**src/rtl/adpll_cfg_pkg.sv**
```systemverilog
`default_nettype none
// ============================================================================
// Module   : adpll_cfg_pkg
// Brief    : Shared widths, default loop constants and sequencer state encoding.
// Revision : 1.0 - initial release
// ============================================================================
package adpll_cfg_pkg;

    localparam int PARAM_W        = 5;
    localparam int SEL_W          = 3;

    localparam int NPARAM_DEF     = 8;
    localparam int PGM_HOLD_DEF   = 4;
    localparam int CLR_CYC_DEF    = 16;
    localparam int LOCK_THR_DEF   = 2;
    localparam int LOCK_CNT_DEF   = 64;
    localparam int UNLOCK_CNT_DEF = 8;

    typedef enum logic [2:0] {
        ST_IDLE    = 3'd0,
        ST_SETUP   = 3'd1,
        ST_STROBE  = 3'd2,
        ST_GAP     = 3'd3,
        ST_CLEAR   = 3'd4,
        ST_MONITOR = 3'd5
    } state_t;

    // Bits needed to hold every value in 0..n inclusive.
    function automatic int cnt_width(input int n);
        return (n < 2) ? 1 : $clog2(n + 1);
    endfunction

endpackage
`default_nettype wire

```
**src/rtl/adpll_lock_det.sv**
```systemverilog
`default_nettype none
// ============================================================================
// Module   : adpll_lock_det
// Brief    : Phase-error window counters producing locked and sticky lost_lock.
// Revision : 1.0 - initial release
// ============================================================================
module adpll_lock_det
    import adpll_cfg_pkg::*;
#(
    parameter int LOCK_THR   = LOCK_THR_DEF,
    parameter int LOCK_CNT   = LOCK_CNT_DEF,
    parameter int UNLOCK_CNT = UNLOCK_CNT_DEF
) (
    input  logic               clk,
    input  logic               rst_n,
    input  logic               en,
    input  logic               load,
    input  logic [PARAM_W-1:0] dout,
    output logic               locked,
    output logic               lost_lock
);

    localparam int IN_W  = cnt_width(LOCK_CNT);
    localparam int OUT_W = cnt_width(UNLOCK_CNT);

    logic [IN_W-1:0]  r_in_cnt;
    logic [OUT_W-1:0] r_out_cnt;
    logic             r_locked;
    logic             r_lost;
    logic             w_in_win;

    assign w_in_win  = (dout <= PARAM_W'(LOCK_THR));
    assign locked    = r_locked;
    assign lost_lock = r_lost;

    // Lock asserts on the same edge that in_cnt reaches LOCK_CNT.
    always_ff @(posedge clk or negedge rst_n) begin
        if (!rst_n) begin
            r_in_cnt  <= '0;
            r_out_cnt <= '0;
            r_locked  <= 1'b0;
            r_lost    <= 1'b0;
        end else if (load) begin
            r_in_cnt  <= '0;
            r_out_cnt <= '0;
            r_locked  <= 1'b0;
            r_lost    <= 1'b0;
        end else if (!en) begin
            r_in_cnt  <= '0;
            r_out_cnt <= '0;
            r_locked  <= 1'b0;
        end else if (w_in_win) begin
            r_out_cnt <= '0;
            if (r_in_cnt != IN_W'(LOCK_CNT))
                r_in_cnt <= r_in_cnt + 1'b1;
            if (r_in_cnt == IN_W'(LOCK_CNT - 1))
                r_locked <= 1'b1;
        end else begin
            r_in_cnt <= '0;
            if (r_locked) begin
                if (r_out_cnt == OUT_W'(UNLOCK_CNT - 1)) begin
                    r_locked  <= 1'b0;
                    r_lost    <= 1'b1;
                    r_out_cnt <= '0;
                end else begin
                    r_out_cnt <= r_out_cnt + 1'b1;
                end
            end
        end
    end

endmodule
`default_nettype wire

```
**src/rtl/adpll_cfg_seq.sv**
```systemverilog
`default_nettype none
// ============================================================================
// Module   : adpll_cfg_seq
// Brief    : Shadow parameter table, program-strobe sequencer and lock monitor.
// Revision : 1.0 - initial release
// ============================================================================
module adpll_cfg_seq
    import adpll_cfg_pkg::*;
#(
    parameter int NPARAM     = NPARAM_DEF,
    parameter int PGM_HOLD   = PGM_HOLD_DEF,
    parameter int CLR_CYC    = CLR_CYC_DEF,
    parameter int LOCK_THR   = LOCK_THR_DEF,
    parameter int LOCK_CNT   = LOCK_CNT_DEF,
    parameter int UNLOCK_CNT = UNLOCK_CNT_DEF
) (
    input  logic               clk,
    input  logic               rst_n,
    input  logic               start,
    input  logic               abort,
    input  logic               wr_en,
    input  logic [SEL_W-1:0]   wr_addr,
    input  logic [PARAM_W-1:0] wr_data,
    input  logic [PARAM_W-1:0] dout,
    input  logic               sign,
    output logic               pgm,
    output logic [SEL_W-1:0]   param_sel,
    output logic [PARAM_W-1:0] pgm_value,
    output logic               clr,
    output logic               busy,
    output logic               done,
    output logic               locked,
    output logic               lost_lock
);

    localparam int HOLD_MAX = (PGM_HOLD > CLR_CYC) ? PGM_HOLD : CLR_CYC;
    localparam int HOLD_W   = cnt_width(HOLD_MAX);

    state_t             r_state;
    state_t             w_state_next;
    logic [SEL_W-1:0]   r_idx;
    logic [HOLD_W-1:0]  r_hold;
    logic [PARAM_W-1:0] r_table [NPARAM];
    logic               r_done;
    logic               w_load;
    logic               w_mon_en;
    logic               w_unused_sign;

    // Phase-error sign is only of interest to external trace.
    assign w_unused_sign = sign;

    always_ff @(posedge clk or negedge rst_n) begin
        if (!rst_n) r_state <= ST_IDLE;
        else        r_state <= w_state_next;
    end

    always_comb begin
        w_state_next = r_state;
        w_load       = 1'b0;
        pgm          = 1'b0;
        clr          = 1'b0;
        busy         = 1'b0;
        param_sel    = '0;
        pgm_value    = '0;
        case (r_state)
            ST_IDLE: begin
                if (start) begin
                    w_state_next = ST_SETUP;
                    w_load       = 1'b1;
                end
            end
            ST_SETUP: begin
                busy         = 1'b1;
                param_sel    = r_idx;
                pgm_value    = r_table[r_idx];
                w_state_next = ST_STROBE;
            end
            ST_STROBE: begin
                busy      = 1'b1;
                pgm       = 1'b1;
                param_sel = r_idx;
                pgm_value = r_table[r_idx];
                if (r_hold == HOLD_W'(PGM_HOLD - 1))
                    w_state_next = ST_GAP;
            end
            ST_GAP: begin
                busy      = 1'b1;
                param_sel = r_idx;
                pgm_value = r_table[r_idx];
                if (r_idx == SEL_W'(NPARAM - 1)) w_state_next = ST_CLEAR;
                else                             w_state_next = ST_SETUP;
            end
            ST_CLEAR: begin
                busy = 1'b1;
                clr  = 1'b1;
                if (r_hold == HOLD_W'(CLR_CYC - 1))
                    w_state_next = ST_MONITOR;
            end
            ST_MONITOR: begin
                if (start) begin
                    w_state_next = ST_SETUP;
                    w_load       = 1'b1;
                end
            end
            default: w_state_next = ST_IDLE;
        endcase
        if (abort) begin
            w_state_next = ST_IDLE;
            w_load       = 1'b0;
        end
    end

    // One hold counter serves both STROBE and CLEAR; it restarts on every state change.
    always_ff @(posedge clk or negedge rst_n) begin
        if (!rst_n)
            r_hold <= '0;
        else if (w_state_next != r_state)
            r_hold <= '0;
        else if (r_state == ST_STROBE || r_state == ST_CLEAR)
            r_hold <= r_hold + 1'b1;
        else
            r_hold <= '0;
    end

    always_ff @(posedge clk or negedge rst_n) begin
        if (!rst_n)
            r_idx <= '0;
        else if (w_load)
            r_idx <= '0;
        else if (r_state == ST_GAP && w_state_next == ST_SETUP)
            r_idx <= r_idx + 1'b1;
    end

    // Writes land in IDLE/MONITOR only, so a write coincident with start is seen by SETUP.
    always_ff @(posedge clk or negedge rst_n) begin
        if (!rst_n) begin
            for (int i = 0; i < NPARAM; i++)
                r_table[i] <= '0;
        end else if (wr_en && !busy) begin
            for (int i = 0; i < NPARAM; i++)
                if (wr_addr == SEL_W'(i))
                    r_table[i] <= wr_data;
        end
    end

    always_ff @(posedge clk or negedge rst_n) begin
        if (!rst_n) r_done <= 1'b0;
        else        r_done <= (r_state == ST_CLEAR) && (w_state_next == ST_MONITOR);
    end

    assign done     = r_done;
    assign w_mon_en = (r_state == ST_MONITOR) && (w_state_next == ST_MONITOR);

    adpll_lock_det #(
        .LOCK_THR   (LOCK_THR),
        .LOCK_CNT   (LOCK_CNT),
        .UNLOCK_CNT (UNLOCK_CNT)
    ) u_lock_det (
        .clk       (clk),
        .rst_n     (rst_n),
        .en        (w_mon_en),
        .load      (w_load),
        .dout      (dout),
        .locked    (locked),
        .lost_lock (lost_lock)
    );

endmodule
`default_nettype wire

```
**config.mk**
```make
export PLATFORM = asap7
export DESIGN_NAME = adpll_cfg_seq
export DESIGN_NICKNAME = d
export VERILOG_FILES = /design/src/rtl/adpll_cfg_pkg.sv /design/src/rtl/adpll_lock_det.sv /design/src/rtl/adpll_cfg_seq.sv
export SDC_FILE = /design/constraint.sdc
export NUM_CORES = 1
export LEC_CHECK = 0
export BUFFER_PORTS_ARGS = -buffer_cell BUFx4_ASAP7_75t_R
export CORE_ASPECT_RATIO = 0.6
export CORE_MARGIN = 1.2
export CORE_UTILIZATION = 60
export CORNER = TC
export DETAILED_ROUTE_END_ITERATION = 8
export PLACE_DENSITY = 0.84
export SLEW_MARGIN = 25
export SYNTH_ARGS = -nofsm -noshare
export SYNTH_HDL_FRONTEND = slang
export SYNTH_SLANG_ARGS = --single-unit
```
**constraint.sdc**
```tcl
# times in ps, capacitances in fF
create_clock -name clk -period 680 [get_ports clk]
set_input_delay 68 -clock clk [delete_from_list [all_inputs] [get_ports clk]]
set_output_delay 68 -clock clk [all_outputs]
set_load 0.5 [all_outputs]
```
* After elaboration in Yosys (flattened, before gate mapping)
Cells that the tools add are included.
** Storage, ports and cells
- Bits in registers :: 65
- Input bits :: 19
- Output and inout bits :: 14
- Logic and storage cells :: 113
** Operators by class
- $add $sub $neg :: 4
- Magnitude comparators :: 2
- Equality and inequality tests :: 25
- Multiplexer cells :: 41
- Bitwise gates (word level) :: 1
- Reduce and logical (&&, ||, !) cells :: 24
** Operator list (number)
- 7-bit two-way mux :: 4
- 5-bit two-way mux :: 5
- 3-bit equality test, second input constant :: 8
- 3-bit two-way mux :: 8
- 4-bit two-way mux :: 5
- 1-bit two-way mux :: 17
- 2-bit AND reduction :: 8
- 5-bit binary-select mux with 3-bit select :: 1
- 3-bit case mux with 5 select lines :: 1
- 3-bit by 2-bit equality test with 1-bit output, second input constant :: 4
- 4-bit != test, second input constant :: 3
- 3-bit by 1-bit equality test with 1-bit output, second input constant :: 3
- 2-bit nonzero test :: 4
- 7-bit by 1-bit adder with 7-bit output, second input constant :: 1
- 7-bit by 6-bit equality test with 1-bit output, second input constant :: 1
- 7-bit != test, second input constant :: 1
- 3-bit logical NOT :: 2
- 5-bit by 1-bit adder with 5-bit output, second input constant :: 1
- 5-bit by 2-bit equality test with 1-bit output, second input constant :: 1
- 5-bit by 4-bit equality test with 1-bit output, second input constant :: 1
- 5-bit by 2-bit <= comparator with 1-bit output, second input constant :: 1
- 4-bit by 1-bit adder with 4-bit output, second input constant :: 1
- 4-bit by 3-bit equality test with 1-bit output, second input constant :: 1
- 4-bit >= comparator, second input constant :: 1
- other kinds (11) :: 14

* Longest topological paths before layout
Gate-level depths: netlist (run 1).
- Depth in word-level cells :: 8
- Depth in mapped cells :: 7
- Mapped depth without buffers :: 5

* Hierarchy
A second synthesis (run 1) with hierarchy kept.
** Second synthesis, totals
- Cell total of the unflattened synthesis :: 364
- Area, all modules :: 52.109 µm²
** Modules (own cells, without submodules)
- adpll_cfg_seq :: times used 1, cells an instance 304, area each 42.909 µm², seq. area each 19.712 µm²
- adpll_lock_det :: times used 1, cells an instance 60, area each 9.200 µm², seq. area each 4.928 µm²

* Worst setup path after synthesis (run 1)
Ideal clock, no wire load.
- Kind :: register -> output
- Start :: register r_idx[1]
- End :: output port pgm_value[1]
- Arrival :: 210.0 ps
- Required time :: 612.0 ps
- Path slack :: 402.0 ps
- Stages on the path, launching flop included :: 7
- Buffers on the path :: 2
- Path through :: DFFASRHQNx1 BUFx2 BUFx2 NAND2x1 OA211x2 OR3x1 AND3x1
** On the way
- Word-level cells in the longest chain between the ends :: 5
** Ends and longest elaborated chain
- start, declared :: line adpll_cfg_seq.sv:41 : logic [SEL_W-1:0] r_idx;
- start signal, assigned :: line adpll_cfg_seq.sv:131 : r_idx <= r_idx + 1'b1;
- 3-bit NOT with 4-bit output (implied by the code) :: line adpll_cfg_seq.sv:75, adpll_cfg_seq.sv:82, adpll_cfg_seq.sv:89
- 5-bit binary-select mux with 3-bit select :: line adpll_cfg_seq.sv:75, adpll_cfg_seq.sv:82, adpll_cfg_seq.sv:89
- 5-bit two-way mux (implied by the code) (2 in series) :: line adpll_cfg_seq.sv:75, adpll_cfg_seq.sv:82, adpll_cfg_seq.sv:89
- 5-bit two-way mux
- end, declared :: line adpll_cfg_seq.sv:28 : output logic [PARAM_W-1:0] pgm_value,
No other way between the ends. The select of a mux whose other input is x is not followed.

* Final worst setup path (run 1)
- Start :: register r_idx[0]
- End :: output port pgm_value[4]
The elaborated chain is that of the path after synthesis.

==> flow_summary.json, run 1 <==
{
  "cts_hold_buf": 0,
  "post_drt_wl_per_cell_um": 1.86,
  "slew-limit-headroom": 0.439,
  "yosysWarningCount": 1,
  "maxSlewViolCount": 0,
  "synth_area_leaders": "DFFASRHQNx1 (47%), NAND2x1 (11%), OA21x2 (8.2%), OA211x2 (4.7%), AND3x1 (3.3%)",
  "nFillCells": 438,
  "gr-usage-all-layers": 0.0880,
  "yosysUniqueCellTypes": 27,
  "routed_wirelength_um": 943,
  "cp-end-kind": "output port",
  "finalWorstSetupSlack_ps": 241,
  "cts_resized": 0,
  "yosysTopAreaCell": "DFFASRHQNx1",
  "grt_pass1_vias": 3236,
  "grt_max_degree": 66,
  "ys_seq_area_frac": 0.471,
  "postRouteAntennaNets": 0,
  "avgSynthCellArea_um2": 0.144,
  "post-cts-setup-buffer-count": 0,
  "grt_pass1_wl_um": 1540,
  "r2r-end": "r_table[25]",
  "post_route_cells_drive_above_1_share": 0.297,
  "cp-start-kind": "register",
  "vias": 3627,
  "cts_made_buffers": 9,
  "worstMarginPinSlew_ps": 180,
  "fin_crit_ps": 439,
  "clk_transition_reported_paths_ps": 22,
  "cp_max_fo": 14,
  "overflow": 0,
  "finalSetupViolCount": 0,
  "cts_max_path_buffers": 2,
  "ff2ff_setup_slack_ps": 327,
  "clock_skew_ps": 3.85,
  "synth-seq-cells": 65,
  "die-area_um2": 139,
  "drt_first_pass_iters": 3,
  "critPathCapture": "pgm_value[4]",
  "core-area_um2": 84.2,
  "viasPerCell": 7.15,
  "yosysTopAreaCellShare": 0.471,
  "synth_area_um2": 52.3,
  "synth_ff_type": "DFFASRHQNx1",
  "status": "completed",
  "initialDrtViolationCount": 110,
  "p_leak_nw": 40.2,
  "place_ws_ps": 316,
  "cts_tree": "done",
  "fp.dieH_um": 9.63,
  "reg2reg_from": "r_state[0]",
  "rows": 26,
  "tns_ps": 0,
  "required_ps": 612,
  "nets": 470,
  "die_x_um": 14.4,
  "drv_cap": 0,
  "syn_to_final_growth_pct": 13.1,
  "finalCritPeriodShare": 0.645,
  "htree_levels": 3,
  "ff2ff_path_depth": 5,
  "insertion_delay_ps": 63,
  "gp_congestion": 0.528,
  "crit_path_start": "r_idx[0]",
  "hold_path_class": "input pin to register",
  "cts.sinks": 65,
  "synthCells": 364,
  "diodes": 0,
  "cts_root_buffer": "BUFx4",
  "synthArstFlopShare": 1.00,
  "yosysMostFrequentCell": "NAND2x1",
  "io_pins": 33,
  "dp_hpwl_um": 663,
  "powerDensity_nw_per_um2": 5880,
  "drc": 0,
  "hold_viol": 0,
  "critPathKind": "register to output port",
  "vdd_drop_max_v": 0.00212,
  "crit_arrival_ps": 371,
  "synth_common_cells": "NAND2x1 (68), DFFASRHQNx1 (65), OA21x2 (42)",
  "fmax_ghz": 2.28,
  "initial_core_util": 0.621,
  "rsz0062_at_grt": "false",
  "io_buffers": 31
}
-- final cells by class --
class	instances	area, µm²	share of cell area
clock buffer	10	0.991	0.0168
clock inverter	5	0.394	0.00666
inverter	40	1.75	0.0296
multi-input combinational	238	23.7	0.401
sequential	65	24.6	0.417
tap	52	1.52	0.0257
tie	65	2.84	0.0481
timing repair buffer	32	3.25	0.0550
-- power by group --
part	switching, mW	internal [mW]
clock	0.0416	0.0283
sequential	0.0226	0.122
combinational	0.0575	0.0756
total	0.122	0.226
-- routing by layer --
| metal | wire (µm) | track usage | up-vias |
|---|---|---|---|
| M7 | 0 | 0 | - |
| M6 | 0 | 0 | 0 |
| M5 | 35 | 0.0276 | 2 |
| M4 | 127 | 0.0346 | 42 |
| M3 | 448 | 0.170 | 245 |
| M2 | 332 | 0.200 | 2000 |
| M1 | - | - | 1338 |
-- kinds of logic (layout without fill, tap and decap cells) --
group | count (synthesis) | count (layout) | share of synthesized area
and+or+nand+nor | 153 | 153 | 0.268
AOI/OAI and AO/OA | 75 | 75 | 0.155
DFF | 65 | 65 | 0.471
buffers and inverters | 60 | 87 | 0.0739
xor gates and xnor gates | 10 | 10 | 0.0307
other | 1 | 65 | 0.000837
-- worst max-delay path: stages, from the launching register on --
cell and delay (ps):
DFFASRHQNx1 103, INVx1 65, OA211x2 64, OR3x1 30
AND3x1 18, BUFx4 25
-- state kept, by name, indices dropped and copies added, names as in the netlist, 3 cells and up --
register,count
r_table,40
u_lock_det.r_in_cnt,7
r_hold,5
u_lock_det.r_out_cnt,4
r_idx,3
r_state,3
-- metrics by stage --
step / cell area, µm² / std cells / util / hold WS (ps) / power, mW
2_1_floorplan: 55.1 / 428 / - / 46.8 / 0.259
3_3_place_gp: 57.7 / 492 / 0.686 / 64.6 / 0.277
3_5_place_dp: 57.7 / 492 / 0.686 / 66.3 / 0.279
4_1_cts: 59.1 / 507 / 0.702 / 19.8 / 0.347
5_1_grt: 59.1 / 507 / 0.702 / 18.4 / 0.360
6_report: 59.1 / 507 / 0.702 / 21.3 / 0.348
-- cell usage in the layout (no fill, tap or decap), types with 3 or more instances in the layout --
master,Yosys,final
OR3x1,17,17
NOR2x1,8,8
AND3x1,20,20
OR5x1,8,8
TIEHIx1,1,65
AND4x1,9,9
OAI21x1,3,3
OR2x2,3,3
OR4x1,7,7
INVx1,40,40
AND2x2,10,10
INVx3,0,3
BUFx4,0,40
AO21x1,5,5
DFFASRHQNx1,65,65
OA21x2,42,42
NAND2x1,68,68
XNOR2x2,4,4
OA211x2,21,21
XOR2x2,6,6
-- how the worst min path moves through the flow --
stage                                  from  slack (ps)                 endpoint  cells past startpoint
floorplan                             rst_n          47                     done                      0
global placement    u_lock_det.r_out_cnt[3]          65  u_lock_det.r_out_cnt[3]                      2
detailed placement  u_lock_det.r_out_cnt[3]          66  u_lock_det.r_out_cnt[3]                      2
CTS                                   abort          20               r_state[2]                      2
global route                          abort          18               r_state[2]                      2
finish                                abort          21               r_state[2]                      2
Note: power is estimated with default switching activity, not from simulation.
==> run 2, diff against run 1 <==
Settings changed: CORE_UTILIZATION 60 to 54, PLACE_DENSITY 0.84 to 0.8.
Clock period 680 ps to 390 ps, I/O delays scaled along.
==> flow_summary.json, run 2 (synthesis results as in run 1) <==
{
  "status": "completed",
  "maxSlewViolCount": 0,
  "grt_pass1_wl_um": 1550,
  "ff2ff_setup_slack_ps": 50,
  "io_pins": 33,
  "die-area_um2": 151,
  "drt_first_pass_iters": 3,
  "grt_pass1_vias": 3204,
  "netSwitchingPower_mw": 0.205,
  "core-area_um2": 92.1,
  "final_cell_mix": "NAND2x1 (68), DFFASRHQNx1 (65), TIEHIx1 (65)",
  "cts_max_path_buffers": 2,
  "cp-start-kind": "register",
  "placed_area_um2": 58.1,
  "ff2ff_path_depth": 5,
  "top_register": "r_table",
  "htree_levels": 3,
  "final_core_util": 0.648,
  "worst-path-buf-inv": 2,
  "dp_cells": 498,
  "p_int_mw": 0.414,
  "grt_max_degree": 66,
  "cts_made_buffers": 9,
  "clkPwrFrac": 0.210,
  "fmax_ghz": 2.78,
  "post_route_cells_drive_above_1_share": 0.305,
  "overflow": 0,
  "io_buffers": 31,
  "tns_ps": 0,
  "diodes": 0,
  "finalCritPeriodShare": 0.924,
  "r2r-end": "r_table[28]",
  "powerDensity_nw_per_um2": 10400,
  "whs_path_depth": 3,
  "finalSetupViolCount": 0,
  "gr-usage-all-layers": 0.0807,
  "post_drt_wl_per_cell_um": 1.87,
  "hold_path_class": "input pin to register",
  "dr_wl_m4_um": 112,
  "required_ps": 351,
  "syn_to_final_growth_pct": 14.3,
  "wl_m2_um": 362,
  "fp.dieH_um": 10.0,
  "initialDrtViolationCount": 140,
  "routed_wirelength_um": 959,
  "fin_crit_ps": 360,
  "finalPower_mw": 0.619,
  "clk_transition_reported_paths_ps": 20,
  "worstMarginPinSlew_ps": 180,
  "critPathKind": "register to output port",
  "p_sw_frac": 0.331,
  "min-delay-start": "abort",
  "p_leak_nw": 41.1,
  "m3_length_um": 455,
  "cts.sinks": 65,
  "cts_root_buffer": "BUFx4",
  "top_layer": "M5",
  "slew-limit-headroom": 0.437,
  "initial_core_util": 0.567,
  "clock_skew_ps": 3.45,
  "insertion_delay_ps": 62,
  "die_x_um": 15.1,
  "finalNonFillerCells": 513,
  "cpPeakStageDelay_ps": 90,
  "drv_cap": 0,
  "viasPerCell": 7.01,
  "hold_viol": 0,
  "power_frac_seq": 0.403,
  "nets": 476,
  "postRouteAntennaNets": 0,
  "cp_top_family": "flip-flops",
  "cp-end-kind": "output port",
  "crit_arrival_ps": 321,
  "dp_hpwl_um": 697,
  "holdPathEnd": "r_state[2]",
  "rows": 27,
  "reg2reg_from": "r_state[1]",
  "crit_chain": "INVx2 -> OA211x2 -> OR3x1 -> AND3x1 -> BUFx4",
  "cp_max_fo": 14,
  "vias": 3595,
  "rsz0062_at_grt": "false",
  "fin_area_um2": 59.7,
  "vdd_drop_max_v": 0.00257,
  "drc": 0,
  "layout_commonest_cell": "NAND2x1",
  "reg_top3": "r_table: 40 flops, u_lock_det.r_in_cnt: 7 flops, r_hold: 5 flops",
  "cts_tree": "done",
  "combPwrFrac": 0.387,
  "gp_congestion": 0.528,
  "cpMaxStageDelayCell": "DFFASRHQNx1",
  "largest_reg_flops": 40
}
==> run 2: cell count changes in the layout (fill, tap and decap cells not counted) <==
cell and delta:
BUFx10 +1, BUFx2 +3, BUFx3 +4, BUFx8 +1
INVx1 -1, INVx2 +1, INVx3 -3, INVx4 -2
==> run 2: metrics by stage <==
step           setup WS, ps  hold WS, ps
6_report               29.7         9.29
5_1_grt                17.3         6.28
4_1_cts                6.86         4.71
3_5_place_dp           55.7         61.3
3_3_place_gp           61.7         61.2
2_1_floorplan           116         17.8
==> run 2: worst max path at each step <==
stage / start / depth (start not counted) / slack [ps] / end
floorplan: r_state[0] / 7 / 116 / r_table[15]
global placement: r_state[1] / 5 / 62 / r_table[26]
detailed placement: r_state[1] / 5 / 56 / r_table[28]
CTS: r_idx[0] / 5 / 7 / pgm_value[4]
global route: r_idx[0] / 5 / 17 / pgm_value[0]
finish: r_idx[0] / 5 / 30 / pgm_value[4]
==> run 2: cell type report <==
class	count	area (µm²)
Tie cell	65	2.84
Tap cell	54	1.57
Fill cell	504	32.4
Sequential cell	65	24.6
Inverter	40	1.76
Timing Repair Buffer	38	3.75
Multi-Input combinational cell	238	23.7
Clock buffer	13	1.44
==> run 2: metal layers <==
layer / global-route usage / vias up
M1: - / 1348
M2: 0.193 / 1969
M3: 0.151 / 244
M4: 0.0322 / 34
M5: 0.0193 / 0
M6: 0 / 0
M7: 0 / -
==> run 2: worst register-to-register path, stage by stage (launching register included) <==
cell and delay, ps:
DFFASRHQNx1 89, NAND2x2 38, XNOR2x2 52, OR5x1 89, NAND2x1 29, OA21x2 25
==> run 2: timing repair <==
item,CTS,global route
hold buffers,1,1
setup endpoints to repair,0,5
setup buffers,0,0
resized for setup,0,1
endpoints found under the hold margin,1,3
==> run 2: power by group through the flow <==
stage / logic (mW) / registers, mW / clock network (mW)
floorplan: 0.206 / 0.245 / 0
global placement: 0.235 / 0.253 / 0
CTS: 0.239 / 0.249 / 0.130
finish: 0.240 / 0.249 / 0.130
detailed placement: 0.237 / 0.253 / 0
global route: 0.252 / 0.252 / 0.137
==> run 3, diff against run 2 <==
--- a/constraint.sdc
+++ b/constraint.sdc
@@ -4,2 +4,2 @@
 set_output_delay 39 -clock clk [all_outputs]
-set_load 0.5 [all_outputs]
+set_load 10 [all_outputs]
==> flow_summary.json, run 3 (synthesis results as in run 1) <==
{
  "status": "completed",
  "die_x_um": 15.1,
  "die-area_um2": 151,
  "grt_pass1_wl_um": 1580,
  "overflow": 0,
  "hold_path_class": "input pin to asynchronous set/reset pin",
  "crit_chain": "INVx2 -> OA211x2 -> OR3x1 -> AND3x1 -> BUFx4",
  "dp_cells": 498,
  "powerDensity_nw_per_um2": 10900,
  "post-cts-setup-buffer-count": 0,
  "rows": 27,
  "post_route_cells_drive_above_1_share": 0.303,
  "tns_ps": 0,
  "drt_first_pass_iters": 3,
  "vias": 3638,
  "vdd_drop_max_v": 0.00314,
  "io_buffers": 31,
  "slew-limit-headroom": 0.461,
  "grt_pass1_vias": 3284,
  "cts_tree": "done",
  "fin_crit_ps": 361,
  "cts_root_buffer": "BUFx4",
  "rsz0062_at_grt": "false",
  "drc": 0,
  "reg_top3": "r_table: 40 flops, u_lock_det.r_in_cnt: 7 flops, r_hold: 5 flops",
  "finalNonFillerCells": 512,
  "clk_transition_reported_paths_ps": 20,
  "finalSetupViolCount": 0,
  "drv_cap": 0,
  "initialDrtViolationCount": 98,
  "cts_made_buffers": 9,
  "diodes": 0,
  "gr-usage-all-layers": 0.0813,
  "multiInputGateArea_um2": 23.7,
  "cts.sinks": 65,
  "cp_max_fo": 14,
  "routed_wirelength_um": 964,
  "dp_hpwl_um": 680,
  "gp_congestion": 0.542,
  "htree_levels": 3,
  "finalCritPeriodShare": 0.926,
  "nets": 475,
  "worstMarginPinSlew_ps": 172,
  "cts_max_path_buffers": 2,
  "nFillCells": 487,
  "viasPerCell": 7.11,
  "crit_arrival_ps": 322,
  "cpMaxStageDelayCell": "DFFASRHQNx1",
  "post_drt_wl_per_cell_um": 1.88,
  "io_pins": 33,
  "hold_viol": 0,
  "grt_max_degree": 66,
  "maxSlewViolCount": 0,
  "placed_area_um2": 58.1,
  "postRouteAntennaNets": 0,
  "final_cell_mix": "NAND2x1 (68), DFFASRHQNx1 (65), TIEHIx1 (65)",
  "p_leak_nw": 41.1,
  "fp.dieH_um": 10.0,
  "top_register": "r_table",
  "core-area_um2": 92.1,
  "largest_reg_flops": 40,
  "cp_top_family": "flip-flops",
  "regArea_um2": 24.6,
  "worst-path-buf-inv": 2,
  "critPathKind": "register to output port",
  "layout_commonest_cell": "NAND2x1",
  "fin_area_um2": 59.7,
  "initial_core_util": 0.567,
  "syn_to_final_growth_pct": 14.3,
  "cp-start-kind": "register",
  "cp-end-kind": "output port",
  "place_ws_ps": 58.9,
  "insertion_delay_ps": 62,
  "fmax_ghz": 2.77,
  "required_ps": 351,
  "clock_skew_ps": 3.37,
  "cpPeakStageDelay_ps": 85,
  "finalWorstSetupSlack_ps": 29.0
}
## run 3: cell types whose count changed in the layout (fill, tap and decap cells not counted)
| cell | previous run | this run |
|---|---|---|
| BUFx10 | 1 | 0 |
| BUFx8 | 1 | 3 |
| BUFx2 | 4 | 2 |
## run 3: through the flow
step / power (mW) / hold slack [ps] / utilization
global route: 0.675 / 2.28 / 0.648
CTS: 0.653 / 6.93 / 0.648
global placement: 0.518 / 61.3 / 0.631
detailed placement: 0.521 / 61.4 / 0.631
finish: 0.653 / 0.605 / 0.648
floorplan: 0.481 / 17.8 / -
## run 3: worst paths after layout
kind / to / cells after the start / start / slack (ps)
max in group asynchronous: r_table[39] / 1 / rst_n / 340
hold reg to reg: u_lock_det.r_out_cnt[3] / 2 / u_lock_det.r_out_cnt[3] / 64
min in group clk: r_state[2] / 3 / abort / 10
setup reg to reg: r_table[36] / 5 / r_state[1] / 52
setup / recovery: pgm_value[3] / 5 / r_idx[0] / 29
hold / removal: r_hold[4] / 1 / rst_n / 0.6
## run 3: area by class of cell
type / count / area share
clock buffers: 13 / 0.0254
inverters: 40 / 0.0295
multi-input cells: 238 / 0.397
flip-flops and latches: 65 / 0.412
well taps: 54 / 0.0264
tie cells: 65 / 0.0476
repair buffers: 37 / 0.0615
## run 3: what timing repair did
action | 4_1_cts | 5_1_grt
setup endpoints to repair | 0 | 5
hold buffers | 1 | 0
gates resized for setup | 0 | 1
hold endpoints to repair | 1 | 0
## run 3: power breakdown
group          internal, mW  switching, mW
combinational         0.136          0.135
clock                0.0694         0.0636
sequential            0.213         0.0359
## run 3: per-layer routing
layer | global-route usage | vias to the layer above | wire length (µm)
M1 | - | 1346 | -
M2 | 0.189 | 2019 | 354
M3 | 0.151 | 237 | 454
M4 | 0.0371 | 36 | 124
M5 | 0.0216 | 0 | 30
M6 | 0 | 0 | 0
M7 | 0 | - | 0
